## src/rtl/gpio_spi_expander_if.sv

```systemverilog
// SPI pin bundle between the board controller (master) and the IO expander (slave).
// Latency: none, wires only.
// Backpressure: none; SPI has no flow control, the master owns all timing.
// Ports: spi_sclk, spi_cs_n, spi_mosi driven by master; spi_miso, spi_miso_oe driven by slave.
interface gpio_spi_expander_if;
  logic spi_sclk;
  logic spi_cs_n;
  logic spi_mosi;
  logic spi_miso;
  logic spi_miso_oe;

  modport master (
    output spi_sclk,
    output spi_cs_n,
    output spi_mosi,
    input  spi_miso,
    input  spi_miso_oe
  );

  modport slave (
    input  spi_sclk,
    input  spi_cs_n,
    input  spi_mosi,
    output spi_miso,
    output spi_miso_oe
  );
endinterface

```

## src/rtl/gpio_spi_expander.sv

```systemverilog
// SPI mode-0 slave: shifts a WIDTH-bit frame in to gpio_out, shifts a gpio_in snapshot out on MISO.
// Latency: pin edge -> action SYNC_STAGES+1 clk; cs_n rise -> gpio_out/stb SYNC_STAGES+2 clk.
// Backpressure: none; the master paces everything, clk must be >= 4x spi_sclk.
// Ports: clk, rst (sync, active-high); spi (slave modport: sclk/cs_n/mosi in, miso/miso_oe out);
//        gpio_in (snapshot at frame start); gpio_out + gpio_out_stb (complete frame); frame_err.
module gpio_spi_expander #(
  parameter int               WIDTH       = 16,
  parameter int               SYNC_STAGES = 2,
  parameter logic [WIDTH-1:0] RESET_VAL   = '0
) (
  input  logic               clk,
  input  logic               rst,
  gpio_spi_expander_if.slave spi,
  input  logic [WIDTH-1:0]   gpio_in,
  output logic [WIDTH-1:0]   gpio_out,
  output logic               gpio_out_stb,
  output logic               frame_err
);

  localparam int              CW       = $clog2(WIDTH + 2);
  localparam logic [CW-1:0]   CNT_FULL = CW'(WIDTH);
  localparam logic [CW-1:0]   CNT_SAT  = CW'(WIDTH + 1);

  typedef enum logic [1:0] {WAIT_CS, IDLE, ACTIVE} state_t;

  state_t state, state_nxt;

  // Synchronisers, one history flop each, and registered single-clk edge pulses.
  logic [SYNC_STAGES-1:0] sclk_sync, cs_sync, mosi_sync;
  logic                   sclk_h, cs_h, mosi_h;
  logic                   sclk_rise_q, sclk_fall_q, cs_rise_q, cs_fall_q;
  // Fills with ones after reset; once full, the history flops reflect the real pins
  // rather than reset values, so a low cs_n held through reset cannot look like a fresh fall.
  logic [SYNC_STAGES+1:0] settle_sr;
  logic                   settled;

  logic [WIDTH-1:0] tx_sr, rx_sr;
  logic [CW-1:0]    bit_cnt;

  logic start, rx_shift, tx_shift, finish_ok, finish_err;

  assign settled = settle_sr[SYNC_STAGES+1];

  always_ff @(posedge clk) begin
    if (rst) begin
      sclk_sync   <= '0;
      cs_sync     <= '1;
      mosi_sync   <= '0;
      sclk_h      <= 1'b0;
      cs_h        <= 1'b1;
      mosi_h      <= 1'b0;
      sclk_rise_q <= 1'b0;
      sclk_fall_q <= 1'b0;
      cs_rise_q   <= 1'b0;
      cs_fall_q   <= 1'b0;
      settle_sr   <= '0;
    end else begin
      sclk_sync   <= {sclk_sync[SYNC_STAGES-2:0], spi.spi_sclk};
      cs_sync     <= {cs_sync[SYNC_STAGES-2:0], spi.spi_cs_n};
      mosi_sync   <= {mosi_sync[SYNC_STAGES-2:0], spi.spi_mosi};
      sclk_h      <= sclk_sync[SYNC_STAGES-1];
      cs_h        <= cs_sync[SYNC_STAGES-1];
      // mosi_h is sampled in the same clk as sclk_h, so it is the bit aligned with sclk_rise_q.
      mosi_h      <= mosi_sync[SYNC_STAGES-1];
      sclk_rise_q <= sclk_sync[SYNC_STAGES-1] & ~sclk_h;
      sclk_fall_q <= ~sclk_sync[SYNC_STAGES-1] & sclk_h;
      cs_rise_q   <= cs_sync[SYNC_STAGES-1] & ~cs_h;
      cs_fall_q   <= ~cs_sync[SYNC_STAGES-1] & cs_h;
      settle_sr   <= {settle_sr[SYNC_STAGES:0], 1'b1};
    end
  end

  always_ff @(posedge clk) begin
    if (rst) state <= WAIT_CS;
    else     state <= state_nxt;
  end

  // cs_rise wins over any coincident sclk edge; sclk edges outside ACTIVE are dropped.
  always_comb begin
    state_nxt  = state;
    start      = 1'b0;
    rx_shift   = 1'b0;
    tx_shift   = 1'b0;
    finish_ok  = 1'b0;
    finish_err = 1'b0;
    case (state)
      WAIT_CS: if (settled && cs_h) state_nxt = IDLE;
      IDLE: begin
        if (cs_fall_q) begin
          start     = 1'b1;
          state_nxt = ACTIVE;
        end
      end
      ACTIVE: begin
        if (cs_rise_q) begin
          state_nxt = IDLE;
          if (bit_cnt == CNT_FULL) finish_ok  = 1'b1;
          else                     finish_err = 1'b1;
        end else begin
          rx_shift = sclk_rise_q;
          tx_shift = sclk_fall_q;
        end
      end
      default: state_nxt = WAIT_CS;
    endcase
  end

  always_ff @(posedge clk) begin
    if (rst) begin
      gpio_out        <= RESET_VAL;
      gpio_out_stb    <= 1'b0;
      frame_err       <= 1'b0;
      spi.spi_miso    <= 1'b0;
      spi.spi_miso_oe <= 1'b0;
      tx_sr           <= '0;
      rx_sr           <= '0;
      bit_cnt         <= '0;
    end else begin
      gpio_out_stb <= finish_ok;
      frame_err    <= finish_err;
      if (start) begin
        tx_sr           <= gpio_in;
        rx_sr           <= '0;
        bit_cnt         <= '0;
        spi.spi_miso_oe <= 1'b1;
        spi.spi_miso    <= gpio_in[WIDTH-1];
      end
      if (rx_shift) begin
        rx_sr <= {rx_sr[WIDTH-2:0], mosi_h};
        // Saturate one past full so over-length frames never wrap back to a valid count.
        if (bit_cnt != CNT_SAT) bit_cnt <= bit_cnt + CW'(1);
      end
      if (tx_shift) begin
        tx_sr        <= {tx_sr[WIDTH-2:0], 1'b0};
        spi.spi_miso <= tx_sr[WIDTH-2];
      end
      if (finish_ok || finish_err) begin
        spi.spi_miso_oe <= 1'b0;
        spi.spi_miso    <= 1'b0;
      end
      if (finish_ok) gpio_out <= rx_sr;
    end
  end

endmodule
```

## src/flat_wrapper.sv

```systemverilog
// flat-port wrapper written by rule: the top's interface ports become plain ports
module gpio_spi_expander_flat 
#(
  parameter int               WIDTH       = 16,
  parameter int               SYNC_STAGES = 2,
  parameter logic [WIDTH-1:0] RESET_VAL   = '0
)
  (clk, rst, gpio_in, gpio_out, gpio_out_stb, frame_err, spi_spi_sclk, spi_spi_cs_n, spi_spi_mosi, spi_spi_miso, spi_spi_miso_oe);
  gpio_spi_expander_if spi_i ();
  input  logic clk;
  input  logic rst;
  input  logic [WIDTH-1:0] gpio_in;
  output logic [WIDTH-1:0] gpio_out;
  output logic gpio_out_stb;
  output logic frame_err;
  input wire logic [$bits(spi_i.spi_sclk)-1:0] spi_spi_sclk;
  input wire logic [$bits(spi_i.spi_cs_n)-1:0] spi_spi_cs_n;
  input wire logic [$bits(spi_i.spi_mosi)-1:0] spi_spi_mosi;
  output wire logic [$bits(spi_i.spi_miso)-1:0] spi_spi_miso;
  output wire logic [$bits(spi_i.spi_miso_oe)-1:0] spi_spi_miso_oe;
  assign spi_i.spi_sclk = spi_spi_sclk;
  assign spi_i.spi_cs_n = spi_spi_cs_n;
  assign spi_i.spi_mosi = spi_spi_mosi;
  assign spi_spi_miso = spi_i.spi_miso;
  assign spi_spi_miso_oe = spi_i.spi_miso_oe;
  gpio_spi_expander #(.WIDTH(WIDTH), .SYNC_STAGES(SYNC_STAGES), .RESET_VAL(RESET_VAL)) u_core (.clk(clk), .rst(rst), .spi(spi_i), .gpio_in(gpio_in), .gpio_out(gpio_out), .gpio_out_stb(gpio_out_stb), .frame_err(frame_err));
endmodule
```

## config.mk

```make
export PLATFORM = ihp-sg13g2
export DESIGN_NAME = gpio_spi_expander_flat
export DESIGN_NICKNAME = d
export VERILOG_FILES = /design/src/rtl/gpio_spi_expander_if.sv /design/src/rtl/gpio_spi_expander.sv /design/src/flat_wrapper.sv
export SDC_FILE = /design/constraint.sdc
export NUM_CORES = 1
export LEC_CHECK = 0
export ABC_AREA = 1
export BUFFER_PORTS_ARGS = -buffer_cell sg13g2_buf_4
export CAP_MARGIN = 10
export CORE_MARGIN = 20
export CORE_UTILIZATION = 37
export DETAILED_ROUTE_END_ITERATION = 10
export HOLD_SLACK_MARGIN = 0.03
export PLACE_DENSITY = 0.63
export SYNTH_ARGS = -nofsm -noshare
export SYNTH_HDL_FRONTEND = slang
export SYNTH_SLANG_ARGS = --single-unit
```

## constraint.sdc

```tcl
create_clock -name clk -period 2 [get_ports clk]
set_clock_uncertainty 0.05 [all_clocks]
set_input_delay 0.4 -clock clk [delete_from_list [all_inputs] [get_ports clk]]
set_output_delay 0.4 -clock clk [all_outputs]
set_load 0.02 [all_outputs]
```

==> summary.md, run 1 <==
| Metric | Value |
|---|---|
| Status | finished with violations |
| Failing checks | fanout limit |
| First-pass GRT wire length | 14,400 um |
| Total of warnings raised by yosys | 1 |
| Layout Area Growth over Synthesis | 25.2% |
| Clk pin slew, worst setup/hold paths | 30 ps |
| Yosys top cell area share | 63.1% |
| Post-placement cell count | 418 |
| Sequential element share of the synthesized area | 63.1% |
| Tcrit/Tclk final | 64.1% |
| Tightest Hold Check Type | primary input to flop |
| Final HPWL DP | 6520 um |
| Critical path required time | 2160 ps |
| Crit path DAT | 1440 ps |
| Metal3 routed WL | 3680 um |
| Layout Nets | 458 |
| IO Pins | 41 |
| FP Rows | 32 |
| Initial Utilization | 38.5% |
| Setup CP Type | flop to flop |
| Slew @ Worst Pin | 283 ps |
| Diodes inserted | 0 |
| Switching Share | 13.7% |
| Crit. End Element | flop |
| Core box area | 15,200 um2 |
| Initial antenna violation count | 0 |
| GP Congestion | 0.471 |
| Total design power | 0.00310 W |
| Crit path cell chain | inv_2 -> nor3_1 -> inv_2 -> nor2b_2 -> nor2_1 -> buf_1 -> a22oi_1 -> nor2_1 |
| Clock latency on the worst-skew pair | 340 ps |
| CP top delay family | simple AND/OR/NAND/NOR gates |
| DR pass1 iterations | 4 |
| Combinational Power Share | 2.1% |
| WHS | 163 ps |
| Slew headroom | 88.7% |
| Num CTS Buffers | 17 |
| Hold-fix buffers, CTS | 0 |
| # Taps | 0 |
| Top Metal Used | Metal4 |
| Worst VDD drop | 5650 uV |
| H-tree level count | 4 |
| GRT Total Usage | 4.71% |
| Post-synth cell types | 28 |
| Die ar. | 27,400 um2 |
| Synth cell count leaders | dfrbpq_1, nor2_1, a22oi_1 |
| Synth area leader | dfrbpq_1 |
| Fin crit period | 1280 ps |
| Setup TNS | 0 ps |
| Final cell count without fillers | 440 |
| Synth Instances | 300 |
| Critical path launch point type | flop |
| Final routed DRC violation total | 0 |
| Fmax | 780 MHz |
| Buf+Inv Stages, Crit Path | 3 |
| Post-Route WL | 8700 um |
| Highest-delay cell along the critical path | dfrbpq_1 |
| Clk sinks | 75 |
| Internal power | 0.00267 W |
| Detailed-route via count | 2,228 |
| Seq pwr share | 65.8% |
| RSZ-0062 raised after global routing | no |
| Post-CTS sizing | 0 |
| GR Overflow Total | 0 |
| Max FO, Critical Path | 8 |
| Max_cap viols | 0 |
| Max incr delay on CP | 210 ps |
| Vias in the first global route | 2,473 |
| Setup bufs post-CTS | 0 |
| Die width | 166 um |
| PD cells | 424 nW/um2 |
| Final hold violation count | 0 |
| P_leak | 526 nW |
| DRT Metal2 WL | 4920 um |
| Root buffer cell | buf_4 |
| DRT iter0 DRCs | 79 |
| Area contributors post-synth | dfrbpq_1, a22oi_1, nor2_1, nor2_2, nand2_1 |
| Vias per inst | 5.06 |
| Most common cell in the netlist | dfrbpq_1 |
| Cell Area, Synth | 5830 um2 |
| CTS tree | done |
| Synth Flop Type | dfrbpq_1 |
| WL/cell | 19.8 um |
| Syn avg cell area | 19.4 um2 |
| Pin count of the biggest net entering global routing | 17 |
| NetSw | 0.000424 W |
| Setup-failing EPs final | 0 |
| Clk pwr share | 32.1% |
| Final ANT Viol Nets | 0 |
| Clk buf depth | 2 |
| Share of layout cells above drive strength 1 | 22.0% |
| WL Metal4 | 96 um |
| Die height | 166 um |
| # port buffers | 40 |
| Max-slew violations | 0 |
| Yosys reg bits | 75 |
| Max-fanout violation count | 1 |
[power groups by stage]
stage | clock network, W | registers (W) | logic, W
floorplan | 0 | 0.00206 | 0.0000349
global placement | 0 | 0.00206 | 0.0000641
detailed placement | 0 | 0.00206 | 0.0000646
CTS | 0.00102 | 0.00204 | 0.0000649
global route | 0.00107 | 0.00204 | 0.0000752
finish | 0.000993 | 0.00204 | 0.0000661
[flip-flops by register name, summed over array words and instances, names as in the netlist, 2 cells and up]
| signal | flops |
|---|---|
| u_core.bit_cnt | 5 |
| u_core.settle_sr | 4 |
| u_core.rx_sr | 16 |
| u_core.state | 2 |
| u_core.cs_sync | 2 |
| u_core.mosi_sync | 2 |
| u_core.tx_sr | 15 |
| u_core.gpio_out | 16 |
| u_core.sclk_sync | 2 |
[per-stage QoR]
step	util, %	setup slack (ps)	cell area (um2)
after floorplan	-	981	6360
after global placement	45.4	753	6880
after detailed placement	45.4	727	6880
after CTS	48.2	712	7300
after global routing	48.2	547	7300
final	48.2	718	7300
[layout by cell type, fill, tap and decap left out, types with 2 or more instances in the layout]
cell / instances
dfrbpq_1: 75
tiehi: 75
nor2_1: 42
buf_4: 41
a22oi_1: 32
nand2_1: 28
buf_1: 23
nor2_2: 21
a21oi_1: 20
buf_8: 16
inv_1: 13
nor3_2: 11
nor3_1: 10
nor2b_1: 10
nand3_1: 6
o21ai_1: 3
inv_2: 2
nor2b_2: 2
and3_1: 2
nand2b_1: 2
[cells by family (layout without fill, tap and decap cells)]
kind of cell | after synthesis | after routing | share of synthesized area (%)
buf+inv | 31 | 97 | 5.51
flops | 75 | 75 | 63.1
compound gates | 55 | 55 | 9.54
xor+xnor | 1 | 1 | 0.249
other cells | 1 | 75 | 0.125
simple gates | 137 | 137 | 21.5
[worst reg2reg max path: cells and delay by family (launching register included)]
family          cells  stage delay (ps)
simple gates        4              490
buf+inv             3              290
flops               1              210
compound gates      1              130
[per-layer routing]
layer   GRT usage [%]  vias to the layer above
Metal3           7.57                       18
Metal1              -                     1271
Metal2           11.7                      939
Metal5              0                        -
Metal4              0                        0
[path summary, 6_finish.rpt]
path / cells after the start / slack, ps / end / start
hold reg to reg: 1 / 200 / u_core.sclk_rise_q$_SDFF_PP0_ / u_core.sclk_h$_SDFF_PP0_
setup reg to reg: 8 / 720 / u_core.rx_sr[4]$_SDFFE_PP0P_ / u_core.state[1]$_SDFFE_PP0P_
setup / recovery: 8 / 720 / u_core.rx_sr[4]$_SDFFE_PP0P_ / u_core.state[1]$_SDFFE_PP0P_
hold / removal: 2 / 160 / u_core.sclk_sync[0]$_SDFF_PP0_ / spi_spi_sclk
[cell type report]
type | instances | area (um2)
fill | 897 | 7860
sequential | 75 | 3670
multi-input combinational | 193 | 1830
timing repair buffer | 63 | 748
tie | 75 | 544
clock buffer | 17 | 392
inverter | 12 | 87.1
clock inverter | 5 | 27.2
Note: power is estimated with default switching activity, not from simulation.
==> inputs of run 2 (changes only) <==
==> constraint.sdc (replaced) <==
create_clock -name clk -period 1.2 [get_ports clk]
set_clock_uncertainty 0.05 [all_clocks]
set_input_delay 0.24 -clock clk [delete_from_list [all_inputs] [get_ports clk]]
set_output_delay 0.24 -clock clk [all_outputs]
set_load 0.02 [all_outputs]
==> summary.md, run 2 (same netlist as run 1, synthesis figures left out) <==
| Metric | Value |
|---|---|
| Setup CP Type | flop to flop |
| Detailed-route via count | 2,317 (+4.0%) |
| Tightest Hold Check Type | primary input to flop |
| Pin count of the biggest net entering global routing | 17 (unchanged) |
| DR pass1 iterations | 4 (unchanged) |
| Grt Metal4 use | 0% (unchanged) |
| Post-Route WL | 9040 um (+3.9%) |
| Filler cells | 873 (-2.7%) |
| Max_cap viols | 0 (unchanged) |
| FP Rows | 32 (unchanged) |
| Final hold violation count | 0 (unchanged) |
| Clk sinks | 75 (unchanged) |
| Diodes inserted | 0 (unchanged) |
| Busiest grt layer | Metal2 |
| Final ANT Viol Nets | 0 (unchanged) |
| Metal3 Use GR | 7.25% (-0.33 points) |
| First-pass GRT wire length | 14,500 um (+0.40%) |
| Share of layout cells above drive strength 1 | 24.4% (+2.3 points) |
| Critical path required time | 1360 ps (-800 ps) |
| DRT Metal2 WL | 5140 um (+4.5%) |
| Crit. End Element | flop |
| Commonest non-fill, non-tap cells in the layout | dfrbpq_1, tiehi, nor2_1 |
| Metal3 routed WL | 3750 um (+1.8%) |
| # Taps | 0 (unchanged) |
| Critical path launch point type | flop |
| DRT iter0 DRCs | 90 (+14%) |
| GP Congestion | 0.470 (-0.13%) |
| Die height | 166 um (unchanged) |
| Layout Area Growth over Synthesis | 28.4% |
| WL Metal4 | 144 um (+50%) |
| Vias in the first global route | 2,363 (-4.4%) |
| Setup TNS | 0 ps (unchanged) |
| Layout Nets | 469 (+2.4%) |
| Root buffer cell | buf_4 |
| Fmax | 881 MHz (+13%) |
| Clk buf depth | 2 (unchanged) |
| GR Util Metal2 | 12.1% (+0.40 points) |
| Total design power | 0.00518 W (+67%) |
| Final Core Density | 49.4% (+1.2 points) |
| Max-slew violations | 0 (unchanged) |
| Final HPWL DP | 6890 um (+5.7%) |
| Setup ws final | 65.3 ps (-653 ps) |
| Core box area | 15,200 um2 (unchanged) |
| Initial antenna violation count | 0 (unchanged) |
| R2r worst-path depth | 8 (unchanged) |
| WL/cell | 20.0 um (+1.4%) |
| Clock latency on the worst-skew pair | 330 ps (about the same) |
| H-tree level count | 4 (unchanged) |
| Status | finished with violations |
| Max FO, Critical Path | 8 (unchanged) |
| WHS | 53.4 ps (-110 ps) |
| Vias per inst | 5.14 (+1.5%) |
| Worst VDD drop | 25,500 uV (+350%) |
| Die width | 166 um (unchanged) |
| Num CTS Buffers | 17 (unchanged) |
| IO Pins | 41 (unchanged) |
| Clk pin slew, worst setup/hold paths | 30 ps (about the same) |
| P_leak | 522 nW (-0.78%) |
| # port buffers | 40 (unchanged) |
| Crit path DAT | 1290 ps (-150 ps) |
| PD cells | 692 nW/um2 (+63%) |
| Hold path cells | 3 (+1) |
| GR Overflow Total | 0 (unchanged) |
| Tcrit/Tclk final | 94.6% (+30 points) |
| Slew @ Worst Pin | 204 ps (-79.1 ps) |
| RSZ-0062 raised after global routing | no |
| Initial Utilization | 38.5% (unchanged) |
| Worst slack, placed | 34.6 ps (-693 ps) |
| Setup-failing EPs final | 0 (unchanged) |
| Slew headroom | 91.9% (+3.2 points) |
| CTS tree | done |
| Final routed DRC violation total | 0 (unchanged) |
| Max-fanout violation count | 1 (unchanged) |
| Failing checks | fanout limit |
| GRT Total Usage | 4.71% (about the same) |
| Fin crit period | 1130 ps (-147 ps) |
| Die ar. | 27,400 um2 (unchanged) |
| Top Registers | u_core.gpio_out: 16 flops, u_core.rx_sr: 16 flops, u_core.tx_sr: 15 flops |
## run 2: timing repair
item,in CTS,in global routing
gates resized for setup,0,1
setup endpoints to repair,0,15
setup buffers,0,3
hold endpoints to repair,5,0
hold buffers,4,0
## run 2: final timing paths
path         slack, ps                       endpoint                          from
min                 50   u_core.tx_sr[0]$_SDFFE_PP0P_                    gpio_in[0]
min reg2reg        200  u_core.sclk_rise_q$_SDFF_PP0_      u_core.sclk_h$_SDFF_PP0_
max                 70   u_core.rx_sr[1]$_SDFFE_PP0P_  u_core.state[1]$_SDFFE_PP0P_
max reg2reg         70   u_core.rx_sr[1]$_SDFFE_PP0P_  u_core.state[1]$_SDFFE_PP0P_
## run 2: per-layer routing
layer	up-vias	part of all wire, %
Metal5	-	0
Metal4	0	1.6
Metal3	35	41
Metal2	988	57
Metal1	1294	-
## run 2: area by class of cell
cell class / instances / area [um2] / area share (%)
clock buffers: 17 / 392 / 5.24
flip-flops and latches: 75 / 3670 / 49.1
repair buffers: 74 / 931 / 12.4
clock inverters: 5 / 27.2 / 0.364
multi-input cells: 193 / 1830 / 24.4
tie cells: 75 / 544 / 7.28
inverters: 12 / 87.1 / 1.16
## run 2: worst max-delay path: stages, from the launching register on
cell and delay, ps:
dfrbpq_1 220, inv_2 40, nor3_1 130, inv_2 70, nor2b_2 70, buf_2 140, buf_2 140, a22oi_1 90
nor2_1 60
## run 2: where the power goes
part / switching [W] / internal, W
Clock: 0.000642 / 0.00102
Sequential: 0.00000410 / 0.00339
Combinational: 0.0000654 / 0.0000570
## run 2: per-stage QoR
step,instance area (um2),instances
global placement,6970,422
floorplan,6360,374
finish,7480,451
global route,7480,451
detailed placement,6970,422
CTS,7460,448
==> inputs of run 3 (changes only) <==
--- a/config.mk
+++ b/config.mk
@@ -5,7 +5,6 @@
 export SDC_FILE = /design/constraint.sdc
 export NUM_CORES = 1
 export LEC_CHECK = 0
-export ABC_AREA = 1
 export BUFFER_PORTS_ARGS = -buffer_cell sg13g2_buf_4
 export CAP_MARGIN = 10
 export CORE_MARGIN = 20
==> summary.md, run 3 <==
| Metric | Value |
|---|---|
| Status | finished with violations |
| Failing checks | fanout limit |
| Crit. End Element | flop |
| H-tree level count | 4 (unchanged) |
| Yosys top cell area share | 62.1% (-0.93 points) |
| Final Core Density | 50.5% (+1.1 points) |
| R2r worst-path depth | 5 (-3) |
| Die width | 166 um (+0.56%) |
| Pin count of the biggest net entering global routing | 17 (unchanged) |
| Worst slack, placed | -50.2 ps (-84.8 ps) |
| Layout Area Growth over Synthesis | 30.4% |
| RSZ-0062 raised after global routing | yes |
| DR pass1 iterations | 4 (unchanged) |
| Hold Crit Endpoint | u_core.tx_sr[6]$_SDFFE_PP0P_ |
| Vias per inst | 5.13 (-0.13%) |
| Setup-failing EPs final | 0 (unchanged) |
| Fin crit period | 1160 ps (+26.4 ps) |
| Synth area leader | dfrbpq_1 |
| Core box area | 15,300 um2 (+0.77%) |
| Layout Nets | 484 (+3.2%) |
| P_leak | 515 nW (-1.2%) |
| Worst Hold Launch | gpio_in[6] |
| Hold path cells | 3 (unchanged) |
| GR Overflow Total | 0 (unchanged) |
| Post-Route WL | 9170 um (+1.5%) |
| Crit path DAT | 1330 ps (+40 ps) |
| Final hold violation count | 0 (unchanged) |
| Initial Utilization | 38.7% (+0.28 points) |
| # port buffers | 40 (unchanged) |
| Slew @ Worst Pin | 207 ps (+3.06 ps) |
| Critical path required time | 1370 ps (about the same) |
| Most common cell in the netlist | dfrbpq_1 |
| Clk pin slew, worst setup/hold paths | 30 ps (about the same) |
| Share of layout cells above drive strength 1 | 17.8% (-6.6 points) |
| Tcrit/Tclk final | 96.8% (+2.2 points) |
| Final ANT Viol Nets | 0 (unchanged) |
| Synth Instances | 297 (-1.0%) |
| CTS tree | done |
| Synth cell count leaders | dfrbpq_1, nor2b_1, a22oi_1 |
| Detailed-route via count | 2,391 (+3.2%) |
| Final cell count without fillers | 466 (+3.3%) |
| Fmax | 861 MHz (-2.3%) |
| R2R setup slack | 40 ps (-30 ps) |
| Synth Flop Type | dfrbpq_1 |
| Max FO, Critical Path | 8 (unchanged) |
| Commonest non-fill, non-tap cell in the layout | tiehi |
| Clk sinks | 75 (unchanged) |
| WL/cell | 19.7 um (-1.8%) |
| First-pass GRT wire length | 15,500 um (+7.1%) |
| GP Congestion | 0.491 (+4.5%) |
| Tightest Hold Check Type | primary input to flop |
| Critical path launch point type | flop |
| Yosys reg bits | 75 (unchanged) |
| PD cells | 673 nW/um2 (-2.7%) |
| Area contributors post-synth | dfrbpq_1, nor2b_1, a22oi_1, mux2_1, a21oi_1 |
| Die height | 166 um (+0.56%) |
| DRT iter0 DRCs | 90 (unchanged) |
| Diodes inserted | 0 (unchanged) |
| GRT Total Usage | 4.88% (+0.17 points) |
| Post-placement cell count | 432 (+2.4%) |
| WHS | 74.8 ps (+21.4 ps) |
| Sequential element share of the synthesized area | 62.1% (-0.93 points) |
| R2r endpoint | u_core.gpio_out[5]$_SDFFE_PP0P_ |
| Initial antenna violation count | 0 (unchanged) |
| Setup CP Type | flop to flop |
| Cell Area, Synth | 5910 um2 (+1.5%) |
| Vias in the first global route | 2,539 (+7.4%) |
| Root buffer cell | buf_4 |
| Commonest non-fill, non-tap cells in the layout | tiehi, dfrbpq_1, nor2b_1 |
| Max_cap viols | 0 (unchanged) |
| Num CTS Buffers | 17 (unchanged) |
| Top Registers | u_core.gpio_out: 16 flops, u_core.rx_sr: 16 flops, u_core.tx_sr: 15 flops |
| Final routed DRC violation total | 0 (unchanged) |
| Setup ws final | 38.8 ps (-26.4 ps) |
| Max-fanout violation count | 1 (unchanged) |
| Max-slew violations | 0 (unchanged) |
| Post-synth cell types | 30 (+7.1%) |
| Syn avg cell area | 19.9 um2 (+2.5%) |
| Clk buf depth | 2 (unchanged) |
| FP Rows | 32 (unchanged) |
| Die ar. | 27,700 um2 (+1.1%) |
| IO Pins | 41 (unchanged) |
| Slew headroom | 91.8% (-0.12 points) |
| FF-to-FF Start | u_core.bit_cnt[3]$_SDFF_PP0_ |
| Worst VDD drop | 13,500 uV (-47%) |
| Clock latency on the worst-skew pair | 330 ps (about the same) |
| Final HPWL DP | 6970 um (+1.1%) |
| Total of warnings raised by yosys | 1 (unchanged) |
| # Taps | 0 (unchanged) |
## run 3: how the worst max path moves through the flow
| stage | from | end | slack [ps] | depth (start not counted) |
|---|---|---|---|---|
| floorplan | u_core.bit_cnt[3]$_SDFF_PP0_ | u_core.gpio_out[6]$_SDFFE_PP0P_ | 140 | 6 |
| global placement | u_core.bit_cnt[3]$_SDFF_PP0_ | u_core.gpio_out[5]$_SDFFE_PP0P_ | 10 | 5 |
| detailed placement | u_core.bit_cnt[3]$_SDFF_PP0_ | u_core.gpio_out[5]$_SDFFE_PP0P_ | -50 | 5 |
| CTS | u_core.bit_cnt[3]$_SDFF_PP0_ | u_core.gpio_out[2]$_SDFFE_PP0P_ | 3 | 5 |
| global route | u_core.bit_cnt[3]$_SDFF_PP0_ | u_core.gpio_out[5]$_SDFFE_PP0P_ | -30 | 5 |
| finish | u_core.bit_cnt[3]$_SDFF_PP0_ | u_core.gpio_out[5]$_SDFFE_PP0P_ | 40 | 5 |
## run 3: cell type report
class	instances	area, um2
fill	866	7560
inverter	6	32.7
tie	75	544
multi-input combinational	196	2000
clock inverter	5	27.2
clock buffer	17	392
timing repair buffer	92	1040
sequential	75	3680
## run 3: repair_timing
| action | CTS | global route |
|---|---|---|
| setup endpoints to repair | 13 | 36 |
| setup buffers | 0 | 8 |
| pin swaps | 0 | 3 |
| hold buffers | 3 | 1 |
| resized for setup | 1 | 5 |
| hold endpoints to repair | 3 | 1 |
## run 3: critical path: stages, from the launching register on
cell and delay (ps):
dfrbpq_2 180, nand2b_2 120, nor4_2 150, and3_2 250
buf_8 120, mux2_2 170
## run 3: report_power, final
| part | internal, W | switching, W |
|---|---|---|
| Combinational | 0.0000597 | 0.0000683 |
| Clock | 0.00102 | 0.000649 |
| Sequential | 0.00339 | 0.00000524 |
| Total | 0.00447 | 0.000723 |
## run 3: layer usage
layer	routed length [um]	share of wire [%]	GRT usage (%)	vias up
Metal1	-	-	-	1340
Metal2	5380	59	12.8	1035
Metal3	3690	40	7.38	16
Metal4	101	1.1	0	0
Metal5	0	0	0	-
## run 3: logic make-up after synthesis
group                     count (synthesis)  synth area share (%)
muxes                                    16                  5.09
buffers and inverters                    25                  4.11
other                                     1                 0.123
and+or+nand+nor                         119                  17.9
AOI/OAI and AO/OA                        60                  10.4
xor gates and xnor gates                  1                 0.245
DFF                                      75                  62.1
## run 3: metrics by stage
step | instance area (um2) | TNS, ps | power, W
after floorplan | 6450 | 0 | 0.00349
after global placement | 7160 | 0 | 0.00355
after detailed placement | 7160 | -462 | 0.00355
after CTS | 7630 | 0 | 0.00524
after global routing | 7710 | -204 | 0.00537
final | 7710 | 0 | 0.00519
